**src/rtl/ccff_chain_loader.sv**
```systemverilog
// ccff_chain_loader
//   Feeds the ccff_head of a tile's configuration-memory chain (the mem cells
//   behind the connection/switch-block routing muxes, clocked by prog_clk).
//   Bitstream bytes arrive over valid/ready, are serialized MSB-first and
//   exactly CHAIN_LEN bits are emitted, each qualified by ccff_shift_en so the
//   chain clock can be gated. The old chain contents falling out of ccff_tail
//   are folded into an XOR parity while the load runs.
//
//   Handshake: a byte transfers on a rising prog_clk edge where cfg_valid and
//   cfg_ready are both 1; cfg_ready is a combinational function of registered
//   state only and never depends on cfg_valid.
//
// Ports
//   prog_clk, pReset      clock, synchronous active-high reset
//   start                 begin a load (ignored while a load is running)
//   cfg_data/valid/ready  byte input stream, bit 7 is shifted first
//   ccff_head             registered serial bit into the chain head
//   ccff_shift_en         registered per-bit shift enable for the chain
//   ccff_tail             chain tail, sampled only while ccff_shift_en=1
//   busy, done, err       load running / completed / starved out
//   prev_parity           XOR of the tail bits seen during the load
//   bits_sent             bits shifted in the current/last load
//   dbg_state             current FSM state (IDLE=0, LOAD=1, DONE=2, ERR=3)
module ccff_chain_loader #(
    parameter int CHAIN_LEN = 6,
    parameter int CNT_W     = 16,
    parameter int TIMEOUT   = 255
) (
    input  logic             prog_clk,
    input  logic             pReset,
    input  logic             start,
    input  logic [7:0]       cfg_data,
    input  logic             cfg_valid,
    output logic             cfg_ready,
    output logic             ccff_head,
    output logic             ccff_shift_en,
    input  logic             ccff_tail,
    output logic             busy,
    output logic             done,
    output logic             err,
    output logic             prev_parity,
    output logic [CNT_W-1:0] bits_sent,
    output logic [1:0]       dbg_state
);

    localparam int STALL_W = $clog2(TIMEOUT + 1);
    localparam logic [CNT_W:0]   LEN_X   = (CNT_W + 1)'(CHAIN_LEN);
    localparam logic [STALL_W-1:0] STALL_MAX = STALL_W'(TIMEOUT);

    typedef enum logic [1:0] {
        S_IDLE = 2'd0,
        S_LOAD = 2'd1,
        S_DONE = 2'd2,
        S_ERR  = 2'd3
    } state_t;

    state_t state, state_nxt;

    logic [7:0]         sr;
    logic [3:0]         bits_left;
    logic [STALL_W-1:0] stall;

    logic               in_load;
    logic               accept;
    logic               can_shift;
    logic               chain_full;
    logic               enter_load;
    logic [CNT_W:0]     sent_x;
    logic [CNT_W:0]     committed;

    // Widened so the bits still queued in sr can be added without overflow.
    assign sent_x     = {1'b0, bits_sent};
    assign committed  = sent_x + {{(CNT_W - 3){1'b0}}, bits_left};

    assign in_load    = (state == S_LOAD);
    assign chain_full = (sent_x >= LEN_X);
    // Ready while the last queued bit is going out, so the next byte lands
    // exactly when it is needed; never ask for bits beyond CHAIN_LEN.
    assign cfg_ready  = in_load && (bits_left <= 4'd1) && (committed < LEN_X);
    assign accept     = cfg_ready && cfg_valid;
    assign can_shift  = in_load && (bits_left != 4'd0) && !chain_full;
    assign enter_load = (state != S_LOAD) && (state_nxt == S_LOAD);

    assign busy      = in_load;
    assign done      = (state == S_DONE);
    assign err       = (state == S_ERR);
    assign dbg_state = state;

    always_comb begin
        state_nxt = state;
        case (state)
            S_IDLE, S_DONE, S_ERR: begin
                if (start) state_nxt = S_LOAD;
            end
            S_LOAD: begin
                // bits_sent reached CHAIN_LEN on the edge that registered the
                // final shift pulse, so DONE follows one cycle after it.
                if (chain_full)              state_nxt = S_DONE;
                else if (stall == STALL_MAX) state_nxt = S_ERR;
            end
            default: state_nxt = S_IDLE;
        endcase
    end

    always_ff @(posedge prog_clk) begin
        if (pReset) begin
            state         <= S_IDLE;
            sr            <= 8'd0;
            bits_left     <= 4'd0;
            stall         <= '0;
            bits_sent     <= '0;
            prev_parity   <= 1'b0;
            ccff_head     <= 1'b0;
            ccff_shift_en <= 1'b0;
        end else begin
            state <= state_nxt;

            // The tail bit is valid in exactly the cycles the chain shifts.
            if (ccff_shift_en) prev_parity <= prev_parity ^ ccff_tail;

            if (enter_load) begin
                bits_sent     <= '0;
                prev_parity   <= 1'b0;
                stall         <= '0;
                bits_left     <= 4'd0;
                ccff_shift_en <= 1'b0;
            end else if (in_load) begin
                ccff_shift_en <= can_shift;
                if (can_shift) begin
                    ccff_head <= sr[7];
                    sr        <= {sr[6:0], 1'b0};
                    bits_left <= bits_left - 4'd1;
                    bits_sent <= bits_sent + CNT_W'(1);
                end
                // A new byte overrides the shift/decrement of the same edge.
                if (accept) begin
                    sr        <= cfg_data;
                    bits_left <= 4'd8;
                end

                if (accept)                  stall <= '0;
                else if (bits_left == 4'd0 && stall != STALL_MAX)
                    stall <= stall + STALL_W'(1);

                // Leftover bits of the final byte are dropped on exit.
                if (state_nxt != S_LOAD) bits_left <= 4'd0;
            end else begin
                ccff_shift_en <= 1'b0;
            end
        end
    end

endmodule

```
**config.mk**
```make
export PLATFORM = asap7
export DESIGN_NAME = ccff_chain_loader
export DESIGN_NICKNAME = d
export VERILOG_FILES = /design/src/rtl/ccff_chain_loader.sv
export SDC_FILE = /design/constraint.sdc
export NUM_CORES = 1
export LEC_CHECK = 0
export ABC_AREA = 1
export ABC_CLOCK_PERIOD_IN_PS = 810
export BUFFER_PORTS_ARGS = -buffer_cell BUFx2_ASAP7_75t_R
export CAP_MARGIN = 0
export CORE_MARGIN = 0.75
export CORE_UTILIZATION = 30
export CORNER = WC
export CTS_CLUSTER_SIZE = 24
export DETAILED_ROUTE_END_ITERATION = 16
export GPL_TIMING_DRIVEN = 0
export SLEW_MARGIN = 20
export SYNTH_ARGS = -nofsm -noshare
export SYNTH_HDL_FRONTEND = slang
export SYNTH_SLANG_ARGS = --single-unit
```
**constraint.sdc**
```tcl
# times in ps, capacitances in fF
create_clock -name prog_clk -period 810 [get_ports prog_clk]
set_clock_uncertainty 15 [all_clocks]
set_input_delay 0 -clock prog_clk [delete_from_list [all_inputs] [get_ports prog_clk]]
set_output_delay 0 -clock prog_clk [all_outputs]
set_load 2 [all_outputs]
```
**asap7_excerpts/config.mk**
```make
# Some lines of asap7/config.mk
# A value set with ?= is a default, which the design's own settings replace.
export DONT_USE_CELLS          = *x1p*_ASAP7* *xp*_ASAP7*
export DONT_USE_CELLS          += SDF* ICG*
export IO_PLACER_H             ?= M4
export IO_PLACER_V             ?= M5
export MIN_ROUTING_LAYER       ?= M2
export MIN_CLK_ROUTING_LAYER   ?= M4
export MAX_ROUTING_LAYER       ?= M7
```
**asap7_excerpts/tech.lef**
```lef
# Some lines of asap7/lef/asap7_tech_1x_201209.lef
LAYER M1
  TYPE ROUTING ;
  DIRECTION VERTICAL ;
  PITCH 0.036 ;
  WIDTH 0.018 ;
END M1
LAYER M2
  TYPE ROUTING ;
  DIRECTION HORIZONTAL ;
  WIDTH 0.018 ;
  PITCH 0.045 0.036 ;
END M2
LAYER M3
  TYPE ROUTING ;
  DIRECTION VERTICAL ;
  PITCH 0.036 ;
  WIDTH 0.018 ;
END M3
LAYER M4
  TYPE ROUTING ;
  DIRECTION HORIZONTAL ;
  PITCH 0.048 ;
  WIDTH 0.024 ;
END M4
LAYER M5
  TYPE ROUTING ;
  DIRECTION VERTICAL ;
  PITCH 0.048 ;
  WIDTH 0.024 ;
END M5
LAYER M6
  TYPE ROUTING ;
  DIRECTION HORIZONTAL ;
  PITCH 0.064 ;
  WIDTH 0.032 ;
END M6
LAYER M7
  TYPE ROUTING ;
  DIRECTION VERTICAL ;
  PITCH 0.064 ;
  WIDTH 0.032 ;
  TYPE ROUTING ;
  DIRECTION VERTICAL ;
END M7
# Some lines of asap7/lef/asap7sc7p5t_28_R_1x_220121a.lef
SITE asap7sc7p5t
  CLASS CORE ;
  SIZE 0.054 BY 0.270 ;
END asap7sc7p5t
```
**asap7_excerpts/setRC.tcl**
```tcl
# Some lines of asap7/setRC.tcl
# Resistance in kohm and capacitance in fF, per um of wire. Final timing uses extracted values instead.
set_layer_rc -layer M2 -resistance 4.62311E-02 -capacitance 1.84542E-01
set_layer_rc -layer M3 -resistance 3.63251E-02 -capacitance 1.53955E-01
set_layer_rc -layer M4 -resistance 2.03083E-02 -capacitance 1.89434E-01
set_layer_rc -layer M5 -resistance 1.93005E-02 -capacitance 1.71593E-01
set_layer_rc -layer M6 -resistance 1.18619E-02 -capacitance 1.76146E-01
set_layer_rc -layer M7 -resistance 1.25311E-02 -capacitance 1.47030E-01
set_wire_rc -signal -resistance 3.23151E-02 -capacitance 1.73323E-01
set_wire_rc -clock -resistance 5.13971E-02 -capacitance 1.44549E-01
```
**asap7_excerpts/cells.lib**
```liberty
/* Parts of the Liberty data used for synthesis and timing (excerpt, values as in the source).
   Cells: for some kinds of gate, the type with the most instances after synthesis of run 1. It also
   covers part of the worst setup path after synthesis of run 1. Some of that path's arcs have their
   delay table, in full. Units and nominal conditions, the same in each file, are given once. Other
   cells, attributes and tables are omitted. */
/* asap7/lib/NLDM/asap7sc7p5t_AO_RVT_SS_nldm_211120.lib.gz */
library (asap7sc7p5t_AO_RVT_SS_nldm_211120) {
  delay_model : table_lookup;
  capacitive_load_unit (1,ff);
  leakage_power_unit : "1pW";
  time_unit : "1ps";
  voltage_unit : "1V";
  nom_temperature : 100;
  nom_voltage : 0.63;
  operating_conditions (PVT_0P63V_100C) {
    process : 1;
    temperature : 100;
    voltage : 0.63;
  }
  lu_table_template (delay_template_7x7_x1) {
    variable_1 : input_net_transition;
    variable_2 : total_output_net_capacitance;
  }
  cell (AOI21x1_ASAP7_75t_R) {
    area : 0.11664;
    leakage_power () {
      value : 1808.77;
    }
    pin (Y) {
      direction : output;
      function : "(!A1 * !B) + (!A2 * !B)";
      timing () {
        related_pin : "A2";
        timing_sense : negative_unate;
        timing_type : combinational;
        cell_rise (delay_template_7x7_x1) {
          index_1 ("5, 10, 20, 40, 80, 160, 320");
          index_2 ("0.36, 0.72, 1.44, 2.88, 5.76, 11.52, 23.04");
          values ( \
            "12.5109, 14.838, 19.4455, 28.5967, 46.8341, 83.2848, 156.095", \
            "13.9075, 16.2542, 20.8773, 30.0598, 48.3105, 84.7338, 157.555", \
            "16.424, 18.8221, 23.4439, 32.6812, 50.951, 87.3792, 160.26", \
            "19.9613, 22.8421, 28.1972, 37.7186, 55.9967, 92.5412, 165.263", \
            "24.6821, 28.2825, 34.9589, 46.445, 66.3129, 102.806, 175.137", \
            "30.551, 35.4307, 43.721, 58.2718, 82.5245, 122.307, 196.061", \
            "38.846, 44.9548, 55.9164, 74.4732, 104.993, 154.73, 236.706" \
          );
        }
      }
    }
    pin (A1) {
      direction : input;
      capacitance : 1.02945;
    }
    pin (A2) {
      direction : input;
      capacitance : 0.885352;
    }
    pin (B) {
      direction : input;
      capacitance : 1.06635;
    }
  }
}
/* asap7/lib/NLDM/asap7sc7p5t_INVBUF_RVT_SS_nldm_220122.lib.gz */
library (asap7sc7p5t_INVBUF_RVT_SS_nldm_211120) {
  lu_table_template (delay_template_7x7_x1) {
    variable_1 : input_net_transition;
    variable_2 : total_output_net_capacitance;
  }
  cell (BUFx2_ASAP7_75t_R) {
    area : 0.0729;
    pin (Y) {
      direction : output;
      function : "A";
      timing () {
        related_pin : "A";
        timing_sense : positive_unate;
        timing_type : combinational;
        cell_rise (delay_template_7x7_x1) {
          index_1 ("5, 10, 20, 40, 80, 160, 320");
          index_2 ("1.44, 2.88, 5.76, 11.52, 23.04, 46.08, 92.16");
          values ( \
            "24.4071, 29.7048, 39.3654, 58.0474, 95.0163, 168.819, 316.285", \
            "26.3042, 31.6256, 41.1868, 59.9505, 96.839, 170.67, 318.201", \
            "29.897, 35.1704, 44.8399, 63.53, 100.531, 174.337, 321.807", \
            "36.702, 41.9959, 51.6744, 70.2806, 107.291, 181.112, 328.579", \
            "46.8935, 52.3365, 62.1418, 80.8792, 117.768, 191.583, 339.081", \
            "60.9308, 66.7068, 76.5867, 95.437, 132.318, 205.994, 353.48", \
            "79.8397, 86.3696, 96.8407, 115.442, 152.355, 226.391, 373.977" \
          );
        }
      }
    }
    pin (A) {
      direction : input;
      capacitance : 0.5065;
    }
  }
  cell (INVx1_ASAP7_75t_R) {
    area : 0.04374;
    leakage_power () {
      value : 707.158;
    }
    pin (Y) {
      direction : output;
      function : "!A";
    }
    pin (A) {
      direction : input;
      capacitance : 0.578766;
    }
  }
}
/* asap7/lib/NLDM/asap7sc7p5t_SEQ_RVT_SS_nldm_220123.lib */
library (asap7sc7p5t_SEQ_RVT_SS_nldm_220123) {
  cell (DFFHQNx1_ASAP7_75t_R) {
    area : 0.2916;
    leakage_power () {
      value : 3148.24;
    }
    pin (QN) {
      direction : output;
      function : "IQN";
    }
    pin (CLK) {
      direction : input;
      capacitance : 0.446638;
    }
    pin (D) {
      direction : input;
      capacitance : 0.524726;
    }
    ff (IQN,IQNN) {
      clocked_on : "CLK";
      next_state : "!D";
    }
  }
}
/* asap7/lib/NLDM/asap7sc7p5t_SIMPLE_RVT_SS_nldm_211120.lib.gz */
library (asap7sc7p5t_SIMPLE_RVT_SS_nldm_211120) {
  cell (NAND2x1_ASAP7_75t_R) {
    area : 0.08748;
    leakage_power () {
      value : 1019.9;
    }
    pin (Y) {
      direction : output;
      function : "(!A) + (!B)";
    }
    pin (A) {
      direction : input;
      capacitance : 0.924899;
    }
    pin (B) {
      direction : input;
      capacitance : 0.924444;
    }
  }
  cell (NOR2x1_ASAP7_75t_R) {
    area : 0.08748;
    leakage_power () {
      value : 1352.53;
    }
    pin (Y) {
      direction : output;
      function : "(!A * !B)";
    }
    pin (A) {
      direction : input;
      capacitance : 0.940205;
    }
    pin (B) {
      direction : input;
      capacitance : 0.955654;
    }
  }
}
```
* Word-level counts from Yosys, hierarchy flattened
Cells that the tools add are included.
Cells by class: $add $sub $neg 4, order comparisons 3, equal/unequal tests 8, multiplexer cells 11, bitwise logic cells 3, reduce and logical (&&, ||, !) cells 22
Operators with widths (count):
- 2-to-1 mux 8 bit | 4
- adder 16 x 4 -> 17 bit | 1
- < comparator 17 x 3 -> 1 bit, second input constant | 1
- adder 16 x 1 -> 16 bit, second input constant | 1
- >= comparator 16 x 3 -> 1 bit, second input constant | 1
- 2-to-1 mux 4 bit | 3
- adder 8 x 1 -> 8 bit, second input constant | 1
- == test 8 bit, second input constant | 1
- inequality test 8 bit, second input constant | 1
- logical AND 1 bit | 7
- 2-to-1 mux 2 bit | 3
- AND reduction 2 bit | 3
- AND reduction 3 bit | 2
- OR reduction 3 bit | 2
- == test 2 x 1 -> 1 bit, second input constant | 2
- == test 2 bit, second input constant | 2
- <= comparator 4 x 1 -> 1 bit, second input constant | 1
- zero test 4 bit | 1
- inequality test 2 x 1 -> 1 bit, second input constant | 2
- one-hot mux 2 bit (2 select lines) | 1
- nonzero test 2 bit | 2
- nonzero test 4 bit | 1
- subtractor 4 x 1 -> 4 bit, second input constant | 1
- nonzero test 3 bit | 1
- 5 further kinds | 6
Word-level totals: register bits after elaboration 41, input bits 13, output and inout bits 25, word-level logic and storage cells 59

* Longest topological paths before layout
Gate-level depths: netlist of run 1.
word-level depth 8, gate-level depth with buffers 17, mapped depth without buffers 16

* Worst setup path after synthesis of run 1
Ideal clock, no wire load.
path type flip-flop to flip-flop, from register bits_sent[1], to register stall[5], setup time 30.0 ps, data arrival time 648.3 ps, data required time 765.0 ps, path slack 116.7 ps, cell stages (with the launch flop) 17, buffers on the path 2, clock period less this slack 693.3 ps, cell sequence DFFHQNx1 BUFx2 INVx1 FAx1 NOR2x2 OAI21x1 AOI21x1 NAND2x1 NOR2x1 NOR2x1 NAND2x1 NOR2x2 NAND3x2 AOI21x1 BUFx6f OAI21x1 AOI21x1
Between the ends: word-level cells in the longest chain between the ends 6, elaborated cells between the ends (all ways) 13, classes of those cells 1 x add/sub; 2 x order compare; 1 x eq/ne; 3 x mux; 6 x reduce/logical
Ends and longest elaborated chain:
- start, declared | RTL line 42 | output logic [CNT_W-1:0] bits_sent,
- start signal, assigned | RTL line 133 | bits_sent <= bits_sent + CNT_W'(1);
- adder 16 x 4 -> 17 bit / >= comparator 16 x 3 -> 1 bit (equally long branches) | RTL line 73, 76
- < comparator 17 x 3 -> 1 bit / 2-to-1 mux 2 bit (equally long branches) | RTL line 79, 98
- logical AND 1 bit / one-hot mux 2 bit (2 select lines) (equally long branches) | RTL line 79, 91
- logical AND 1 bit / == test 2 x 1 -> 1 bit (equally long branches) | RTL line 80, 82
- nonzero test 2 bit (no source line) / logical AND 1 bit (equally long branches)
- AND reduction 2 bit (no source line) / OR reduction 2 bit (equally long branches)
- end signal, assigned | RTL line 143 | stall <= stall + STALL_W'(1);
- end, declared | RTL line 61 | logic [STALL_W-1:0] stall;
Parallel ways exist; a longest one is shown, timed or not. A chain may end at the register's enable or synchronous reset.

* Worst setup path in the final report of run 1
from register bits_sent[1], to register stall[7]
The elaborated chain is that of the path after synthesis.

* The excerpt's cells in the synthesized netlist of run 1
Cells by type:
- INVx1 | count 50, total area 2.187 um^2
- NOR2x1 | count 46, total area 4.024 um^2
- DFFHQNx1 | count 41, total area 11.956 um^2
- NAND2x1 | count 33, total area 2.887 um^2
- AOI21x1 | count 29, total area 3.383 um^2
- BUFx2 | count 5, total area 0.364 um^2
- types not in the excerpt (24) | count 135, total area 14.770 um^2
- total | count 339, total area 39.570 um^2

* Slew, load and delay along the worst setup path after synthesis of run 1
Ideal clock, no wire load.
Start of the path: path type flip-flop to flip-flop, launch clock arrival 0.0 ps
Arc by arc:
- DFFHQNx1 | pins CLK->QN, edge in and out rise->rise, slew at the input 0.0 ps, load 0.51 fF, arc delay 64.8 ps
- BUFx2 | pins A->Y, edge in and out rise->rise, slew at the input 24.8 ps, load 4.94 fF, arc delay 43.7 ps
- INVx1 | pins A->Y, edge in and out rise->fall, slew at the input 40.7 ps, load 3.68 fF, arc delay 36.0 ps
- FAx1 | pins A->CON, edge in and out fall->rise, slew at the input 43.6 ps, load 3.88 fF, arc delay 80.7 ps
- NOR2x2 | pins B->Y, edge in and out rise->fall, slew at the input 140.2 ps, load 1.60 fF, arc delay 37.0 ps
- OAI21x1 | pins A1->Y, edge in and out fall->rise, slew at the input 38.2 ps, load 5.67 fF, arc delay 56.9 ps
- AOI21x1 | pins A2->Y, edge in and out rise->fall, slew at the input 92.4 ps, load 2.62 fF, arc delay 38.3 ps
- NAND2x1 | pins A->Y, edge in and out fall->rise, slew at the input 45.0 ps, load 1.86 fF, arc delay 36.8 ps
- NOR2x1 | pins B->Y, edge in and out rise->fall, slew at the input 43.2 ps, load 0.94 fF, arc delay 22.8 ps
- NOR2x1 | pins A->Y, edge in and out fall->rise, slew at the input 25.4 ps, load 0.92 fF, arc delay 20.9 ps
- NAND2x1 | pins A->Y, edge in and out rise->fall, slew at the input 22.1 ps, load 1.92 fF, arc delay 20.7 ps
- NOR2x2 | pins B->Y, edge in and out fall->rise, slew at the input 24.5 ps, load 3.39 fF, arc delay 24.4 ps
- NAND3x2 | pins A->Y, edge in and out rise->fall, slew at the input 33.5 ps, load 2.50 fF, arc delay 20.2 ps
- AOI21x1 | pins A2->Y, edge in and out fall->rise, slew at the input 25.6 ps, load 6.02 fF, arc delay 54.0 ps
- BUFx6f | pins A->Y, edge in and out rise->rise, slew at the input 95.5 ps, load 9.77 fF, arc delay 53.3 ps
- OAI21x1 | pins A2->Y, edge in and out rise->fall, slew at the input 31.6 ps, load 1.06 fF, arc delay 19.0 ps
- AOI21x1 | pins B->Y, edge in and out fall->rise, slew at the input 22.0 ps, load 0.52 fF, arc delay 18.6 ps
At the end point: data arrival time 648.3 ps, data required time 765.0 ps, path slack 116.7 ps

==> results of run 1 <==
-- through the flow --
step                std cells  instance area (µm²)  hold WS, ps  setup slack (ps)  util (%)
floorplan                 339                 39.6        -20.0               117         -
global placement          460                 44.7         22.8              71.1      34.4
detailed placement        460                 44.7         23.3              68.1      34.4
CTS                       504                 48.3         7.88              63.7      37.2
global route              504                 48.3         10.3              26.5      37.2
finish                    504                 48.3         9.01              62.7      37.2
-- worst paths after layout --
path	endpoint	depth (start not counted)	startpoint	slack, ps
setup / recovery	stall[7]	16	bits_sent[1]	63
hold / removal	stall[7]	5	cfg_valid	9
setup reg to reg	stall[7]	16	bits_sent[1]	63
hold reg to reg	bits_sent[12]	1	bits_sent[12]	67
-- sequential cells by signal (all words and copies together) (netlist names) --
name           count
bits_left          4
bits_sent         16
ccff_head          1
ccff_shift_en      1
dbg_state          2
prev_parity        1
sr                 8
stall              8
-- kinds of logic after synthesis --
| group | count (synthesis) | synth area share (%) |
|---|---|---|
| AO/OA/AOI/OAI | 85 | 23.3 |
| flip-flops | 41 | 30.2 |
| XOR/XNOR | 8 | 3.24 |
| adder cells (fa/ha/maj) | 1 | 0.516 |
| AND/OR/NAND/NOR | 130 | 31.9 |
| buffers and inverters | 74 | 10.8 |
-- worst max-delay path: cells and delay by family (launching register included) --
kind            cells  cell delay [ps]
compound gates      5              209
simple gates        7              199
buf+inv             3              136
fa+ha+maj           1               84
flops               1               78
-- repair_timing --
| action | 4_1_cts | 5_1_grt |
|---|---|---|
| hold endpoints to repair | 21 | 0 |
| setup buffers | 0 | 0 |
| hold buffers | 36 | 0 |
-- power groups by stage --
stage / sequential [mW] / combinational [mW] / clock, mW
after floorplan: 0.0517 / 0.0124 / 0
after global placement: 0.0518 / 0.0150 / 0
after detailed placement: 0.0518 / 0.0151 / 0
after CTS: 0.0498 / 0.0175 / 0.0323
after global routing: 0.0498 / 0.0184 / 0.0338
final: 0.0498 / 0.0174 / 0.0318
-- area by class of cell --
class                           instances  area, µm²  area share [%]
Tap cell                               84       2.45            5.07
Multi-Input combinational cell        224       23.3            48.3
Clock buffer                            8      0.948            1.96
Buffer                                 15       1.53            3.17
Sequential cell                        41       12.0            24.8
Timing Repair Buffer                   73       5.32            11.0
Inverter                               59       2.74            5.68
-- routing by layer --
layer | GRT usage, % | part of all wire (%) | vias up
M1 | - | - | 1225
M2 | 13.2 | 44 | 1574
M3 | 11.5 | 48 | 102
M4 | 1.52 | 5.7 | 18
M5 | 1.37 | 2.3 | 0
M6 | 0 | 0 | 0
M7 | 0 | 0 | -
-- cells in the mapped netlist, types with 5 or more instances --
cell,number
AND2x2,9
AND3x1,15
AO21x1,14
AOI21x1,29
BUFx2,5
BUFx3,5
BUFx6f,5
DFFHQNx1,41
INVx1,50
INVx2,8
NAND2x1,33
NAND3x1,7
NOR2x1,46
OA21x2,22
OAI21x1,18
OR3x1,6
XOR2x2,7
==> run summary, run 1 <==
The run gives 5.69% as the global router's overall resource usage. Walking the worst path, the cells encountered are BUFx2 -> INVx1 -> FAx1 -> NOR2x2 -> OAI21x1 -> AOI21x1 -> NAND2x1 -> NOR2x1 -> NOR2x1 -> NAND2x1 -> NOR2x2 -> NAND3x2 -> AOI21x1 -> BUFx6f -> OAI21x1 -> AOI21x1. In this run the deepest clock path goes through 2 buffers. For the pin with the worst max-slew slack, the measured transition is 152 ps. In this run the biggest area consumer among cell types represents 30.2% of the synthesized area. The most common cell type on the critical path is AOI21x1. The top cell types in the final layout, fill and taps aside, are BUFx2 (78), INVx1 (50), NOR2x1 (46).

The first global-routing pass estimated 1240 µm of wire. The final route contains 2919 vias. The run gives 130 µm² as the core area.

Kind of end point of the critical path: a flip-flop. Routed wirelength normalized by instance count: 1.46 µm. The number of nets in the synthesized netlist is 353. The total negative setup slack is 0 ps.

The first detailed-routing pass ran for 2 iterations. Max-slew violation count: 0. The number of global-route vias before repair is 2862, and the combinational cell fraction of total power is 17.6%. The setup violation total in the final timing report is 0. The detailed router put a total of 323 µm of wire on M2. The worst-case IR drop observed on VDD is 0.000803 V. In the synthesized netlist the dominant register cell turns out to be DFFHQNx1. The data arrival time of the worst path came out at 793 ps. The logs give 41 for the violation count after the first detailed-route iteration and 1340 MHz for the highest attainable clock frequency. The routed design could run at a clock period as short as 747 ps.

Post-route total power: 0.0990 mW. After legalization and detailed placement, the total HPWL measured 559 µm. For the worst-skew pair, the clock arrives at the later sink with an insertion delay of 81 ps. Measured against its own limit, the worst slew margin works out to 52.4%. The cell-internal power was 0.0732 mW. The analysis attributes to cell leakage a power of 638 nW. The maximum cell stage delay along the critical path is 84 ps.

The H-tree was split into 2 levels. After detailed routing, the number of remaining DRC violations is 0. The run gives 0 as the post-CTS resize count. For the warning count from the yosys run, the log shows 1. Synthesized area divided by synthesized cell count: 0.117 µm². The floorplan step defined a die boundary enclosing 169 µm². Commonest non-fill, non-tap cell in the layout: BUFx2. The pin count of the biggest net entering global routing was 13. The routed via count divided by cell count was 5.79; the floorplan die width was 13.0 µm. Once detail routing completed, the nets flagged for antenna violations numbered 0. After clock tree synthesis, the clock-pin slew on the worst setup and hold paths is 37 ps.

Setup repair after global routing left no endpoint under its margin. The effective utilization at floorplan is 30.5%, and the remaining global-route overflow is 0. After floorplanning, the core was divided into 42 placement rows. The post-synthesis cell type with the largest combined area is DFFHQNx1. Of all flip-flops after synthesis, the portion carrying an async set or reset was 0%.

The run finished with clean final reports. For the switching power, the log shows 0.0252 mW. Kind of critical path: reg -> reg. The net count of the finished layout came out at 433.

The tools report the number of distinct library cells after synthesis as 30. Ranked by total cell area, the synthesized netlist is headed by DFFHQNx1 (30%), NOR2x1 (10%), AOI21x1 (8.5%), NAND2x1 (7.3%), OA21x2 (5.7%). Relative to the synthesized area, the layout overhead comes to 22.0%. Detailed routing placed a total of 42 µm of wire on M4.

The tools report the sequential element share of the synthesized area as 30.2%. The cell sitting at the root of the clock tree is a BUFx4. The tools report the total count of hold-check failures in the final report as 0. Class of the most critical hold timing path: in -> reg.

Category of the worst setup path launch point: a flip-flop. TritonCTS built the clock tree. Max-cap violations in this run came to 0. The worst path uses 92.3% of the clock period.

Of the cells placed in the final design, the portion with a size suffix greater than 1 is 36.4%. For this design the ratio of total power to cell area is 2050 nW/µm². Among all stages on the critical path, the largest delay is contributed by FAx1.

In this run, the clock network consumes 32.1% of the power. The run gives 738 µm as the final routed wirelength across all metal layers. The routed wire length on M3 came out at 354 µm.

The required time at the endpoint of the critical path is 856 ps, and the number of instances in the synthesized netlist is 339. From bottom edge to top edge, the die measures 13.0 µm. Sequential cells account for 50.3% of the total power. After filler insertion, the fill cell instance count of the layout stands at 680.

The number of inserted diodes came out at 0. The number of clock buffers added by TritonCTS is 5. Of all nets on the critical path, the largest fanout is 10. The quantity of I/O buffers inserted on ports came out at 37. In this run the cell area of the synthesized design comes to 39.6 µm². The count of state elements after synthesis is 41, and the number of sinks driven by the clock tree is 41.

Net switching is 25.4% of the power. Routability-driven placement finished with a final weighted congestion of 0.509. The tools report the number of placed I/O pins as 38.
No activity file was read; power rests on OpenSTA's default activity.
==> run 2, diff against run 1 <==
Settings changed: ABC_AREA 1 to 0.
==> run summary, run 2 <==
The run finished with clean final reports. Routability-driven placement finished with a final weighted congestion of 0.578. The pin count of the biggest net entering global routing is 14, and the highest attainable clock frequency is 1310 MHz. By area the synthesized netlist is led by DFFHQNx1 (33%), AND2x2 (8.4%), OA21x2 (7.0%), NOR2x1 (4.5%), INVx1 (4.3%). The global router's overall resource usage was 6.06%. The number of distinct library cells after synthesis is 33, and the buffer depth of the longest clock path is 2.

Ranked by flip-flop count, first place goes to bits_sent. The area of the mapped netlist was 36.5 µm²; the growth of design area from synthesis to finish was 25.3%. The detail route stage leaves a number of antenna-violating nets equal to 0. Adding up every negative setup slack in the final design gives 0 ps. The tools report the count of non-filler cells in the finished layout as 470. The category of the worst setup path launch point is a flip-flop. The tools report the number of instances in the synthesized netlist as 306. Of the synthesized area, sequential elements account for 32.7%.

Class of the most critical hold timing path: in -> reg. The data arrival time of the worst path came out at 832 ps. After synthesis the netlist holds a flip-flop and latch count of 41. The routed layout has 2868 vias. In the post-route analysis, the smallest setup slack over all paths is 48.8 ps. Clock power share: 40.5%. Setup violations remaining at the end of the flow were counted as 0. The H-tree generated during clock tree synthesis spans 2 levels. The tools report the net count of the finished layout as 403. The register with the most flip-flops in the layout has 16 of them. The run gives 41.5 µm² as the total placed instance area. In the routed layout, each cell is associated on average with a via count of 6.10.

Leaving out fill and tap cells, the most frequent cells in the layout are BUFx2 (89), DFFHQNx1 (41), INVx1 (36). The power density relative to cell area was 2320 nW/µm²; the cell count after placement was 422. The wire-length estimate of the detail-placed layout is 555 µm. The total of max-cap violations is 0, and the biggest fanout along the worst timing path is 6.

For the net count after synthesis, the log shows 320. The final instance area is 45.8 µm². The final critical delay including setup and external delays came out at 761 ps. For this run, the leading register cell type out of synthesis is DFFHQNx1. For the number of sinks driven by the clock tree, the log shows 41.

Switching power as a share of total power: 22.5%. Core area: 119 µm². Dominant cell by count in the synthesized netlist: DFFHQNx1. The logs give 2847 for the number of global-route vias before repair and 46.1% for the part of the total power dissipated in sequential elements. The logs give 60.5% for the worst slew margin relative to its limit and 0.0816 mW for the cell-internal power.

Number of search-and-repair iterations in the first detailed-routing pass: 4. OpenSTA, run right after detailed placement, puts the worst setup slack at 77.2 ps. The tools report the required time at the endpoint of the critical path as 880 ps. For the worst-skew pair, the clock arrives at the later sink with an insertion delay of 82 ps. For the remaining global-route overflow, the log shows 0. The run gives 0 as the total count of hold-check failures in the final report. In the final layout, the registers with the most flip-flops are bits_sent (16), sr (8), stall (8). The library cell used most frequently in the layout, excluding fill and tap cells, is BUFx2.

The number of cell rows is 40, and the floorplan die area is 157 µm². The fraction of synthesized cell area taken by the top area cell type came out at 32.7%. The routed wire length on M3 came out at 351 µm. Summed over all nets, the switching power comes to 0.0239 mW. The tools report the kind of end point of the critical path as a flip-flop. The number of placed I/O pins is 38, and the maximum VDD drop is 0.00107 V. The transition time of the tightest slew-check pin was 126 ps; the wire length on M2 was 322 µm.

In this run, the combinational gates consume 13.4% of the power. The detailed router finished its first iteration with 72 violations. The global-route wire length before repair was 1240 µm; the final worst-path cycle share was 94.0%.

Clock-pin slew was measured on the worst setup and hold paths at 39 ps. In the final layout, the share of cells above drive strength 1 is 47.2%. Once the floorplan was initialized, standard cells occupied 30.7% of the core. After detailed routing, the average wire length per cell comes to 1.58 µm. TritonCTS built the clock tree. In this run the horizontal extent of the chip is 12.5 µm. After detailed routing, the M4 layer carries 54 µm of wire.

Quantity of I/O buffers inserted on ports: 36. In the synthesized netlist, the cells that appear most often are DFFHQNx1 (41), INVx1 (36), AND2x2 (35). For the number of inserted diodes, the log shows 0. The warning count from the yosys run was 1. The tools report the remaining routing DRC violations as 0. The clock root buffer was BUFx4.

The synthesized area divided by synthesized cell count works out to 0.119 µm². The die height was 12.5 µm. Setup repair after global routing left no endpoint under its margin. The critical path in this run is classified as reg -> reg. The tools report the max-slew violation count as 0.

The async set-or-reset flop fraction in the synthesized netlist is 0%. The reported leakage power is 680 nW. The number of buffers inserted during clock tree synthesis was 5.

In this run the post-CTS setup repair buffer count came out at 0. For the final routed wirelength across all metal layers, the log shows 742 µm. Summed over all instances, the cell type with the most area after synthesis is DFFHQNx1.
-- run 2: path summary, 6_finish.rpt --
kind | startpoint | endpoint | slack [ps] | cells past startpoint
worst min-delay path | pReset | stall[3] | 12 | 5
worst max-delay path | bits_left[1] | sr[1] | 49 | 11
worst min register to register | bits_sent[2] | bits_sent[2] | 90 | 1
worst max register to register | bits_left[1] | sr[1] | 49 | 11
-- run 2: routing by layer --
metal | part of all wire, % | vias to the layer above | GRT usage, %
M7 | 0 | - | 0
M6 | 0 | 0 | 0
M5 | 1.8 | 0 | 1.11
M4 | 7.3 | 21 | 1.80
M3 | 47 | 137 | 12.5
M2 | 43 | 1502 | 14.0
M1 | - | 1208 | -
-- run 2: final cells by class --
| class | count | area [µm²] |
|---|---|---|
| inverters | 38 | 1.69 |
| repair buffers | 76 | 5.54 |
| well taps | 80 | 2.33 |
| plain buffers | 15 | 1.24 |
| multi-input cells | 212 | 21.7 |
| fillers | 613 | 73.2 |
| flip-flops and latches | 41 | 12.0 |
| clock buffers | 8 | 1.36 |
-- run 2: cell families after synthesis --
logic type | count (synthesis) | share of synthesized area [%]
AOI/OAI and AO/OA | 70 | 21.3
xor gates and xnor gates | 6 | 2.67
adders and majority gates | 2 | 0.918
buffers and inverters | 53 | 8.02
DFF | 41 | 32.7
and+or+nand+nor | 134 | 34.3
-- run 2: worst max-delay path, stage by stage, from the launching register on --
cell and delay (ps):
DFFHQNx1 115, INVx1 41, FAx1 59, MAJx2 61, AO21x1 58, XNOR2x2 66
OR4x1 60, OR4x1 59, OR5x1 94, OA211x2 67, OA21x2 37, BUFx2 28
-- run 2: power groups by stage --
stage | Combinational, mW | Clock [mW] | Sequential [mW]
2_1_floorplan | 0.00940 | 0 | 0.0508
3_3_place_gp | 0.0119 | 0 | 0.0509
3_5_place_dp | 0.0119 | 0 | 0.0509
4_1_cts | 0.0143 | 0.0435 | 0.0489
5_1_grt | 0.0151 | 0.0449 | 0.0489
6_report | 0.0143 | 0.0430 | 0.0489
-- run 2: repair_timing --
item                                   4_1_cts  5_1_grt
resized for setup                            0        0
hold buffers                                39        1
endpoints found under the hold margin       18        1
-- run 2: stage by stage --
stage	utilization, %	hold WS, ps	power (mW)
finish	38.5	12.2	0.106
floorplan	-	-1.12	0.0602
global placement	34.9	27.3	0.0628
detailed placement	34.9	27.9	0.0629
CTS	38.4	0.360	0.107
global route	38.5	14.2	0.109
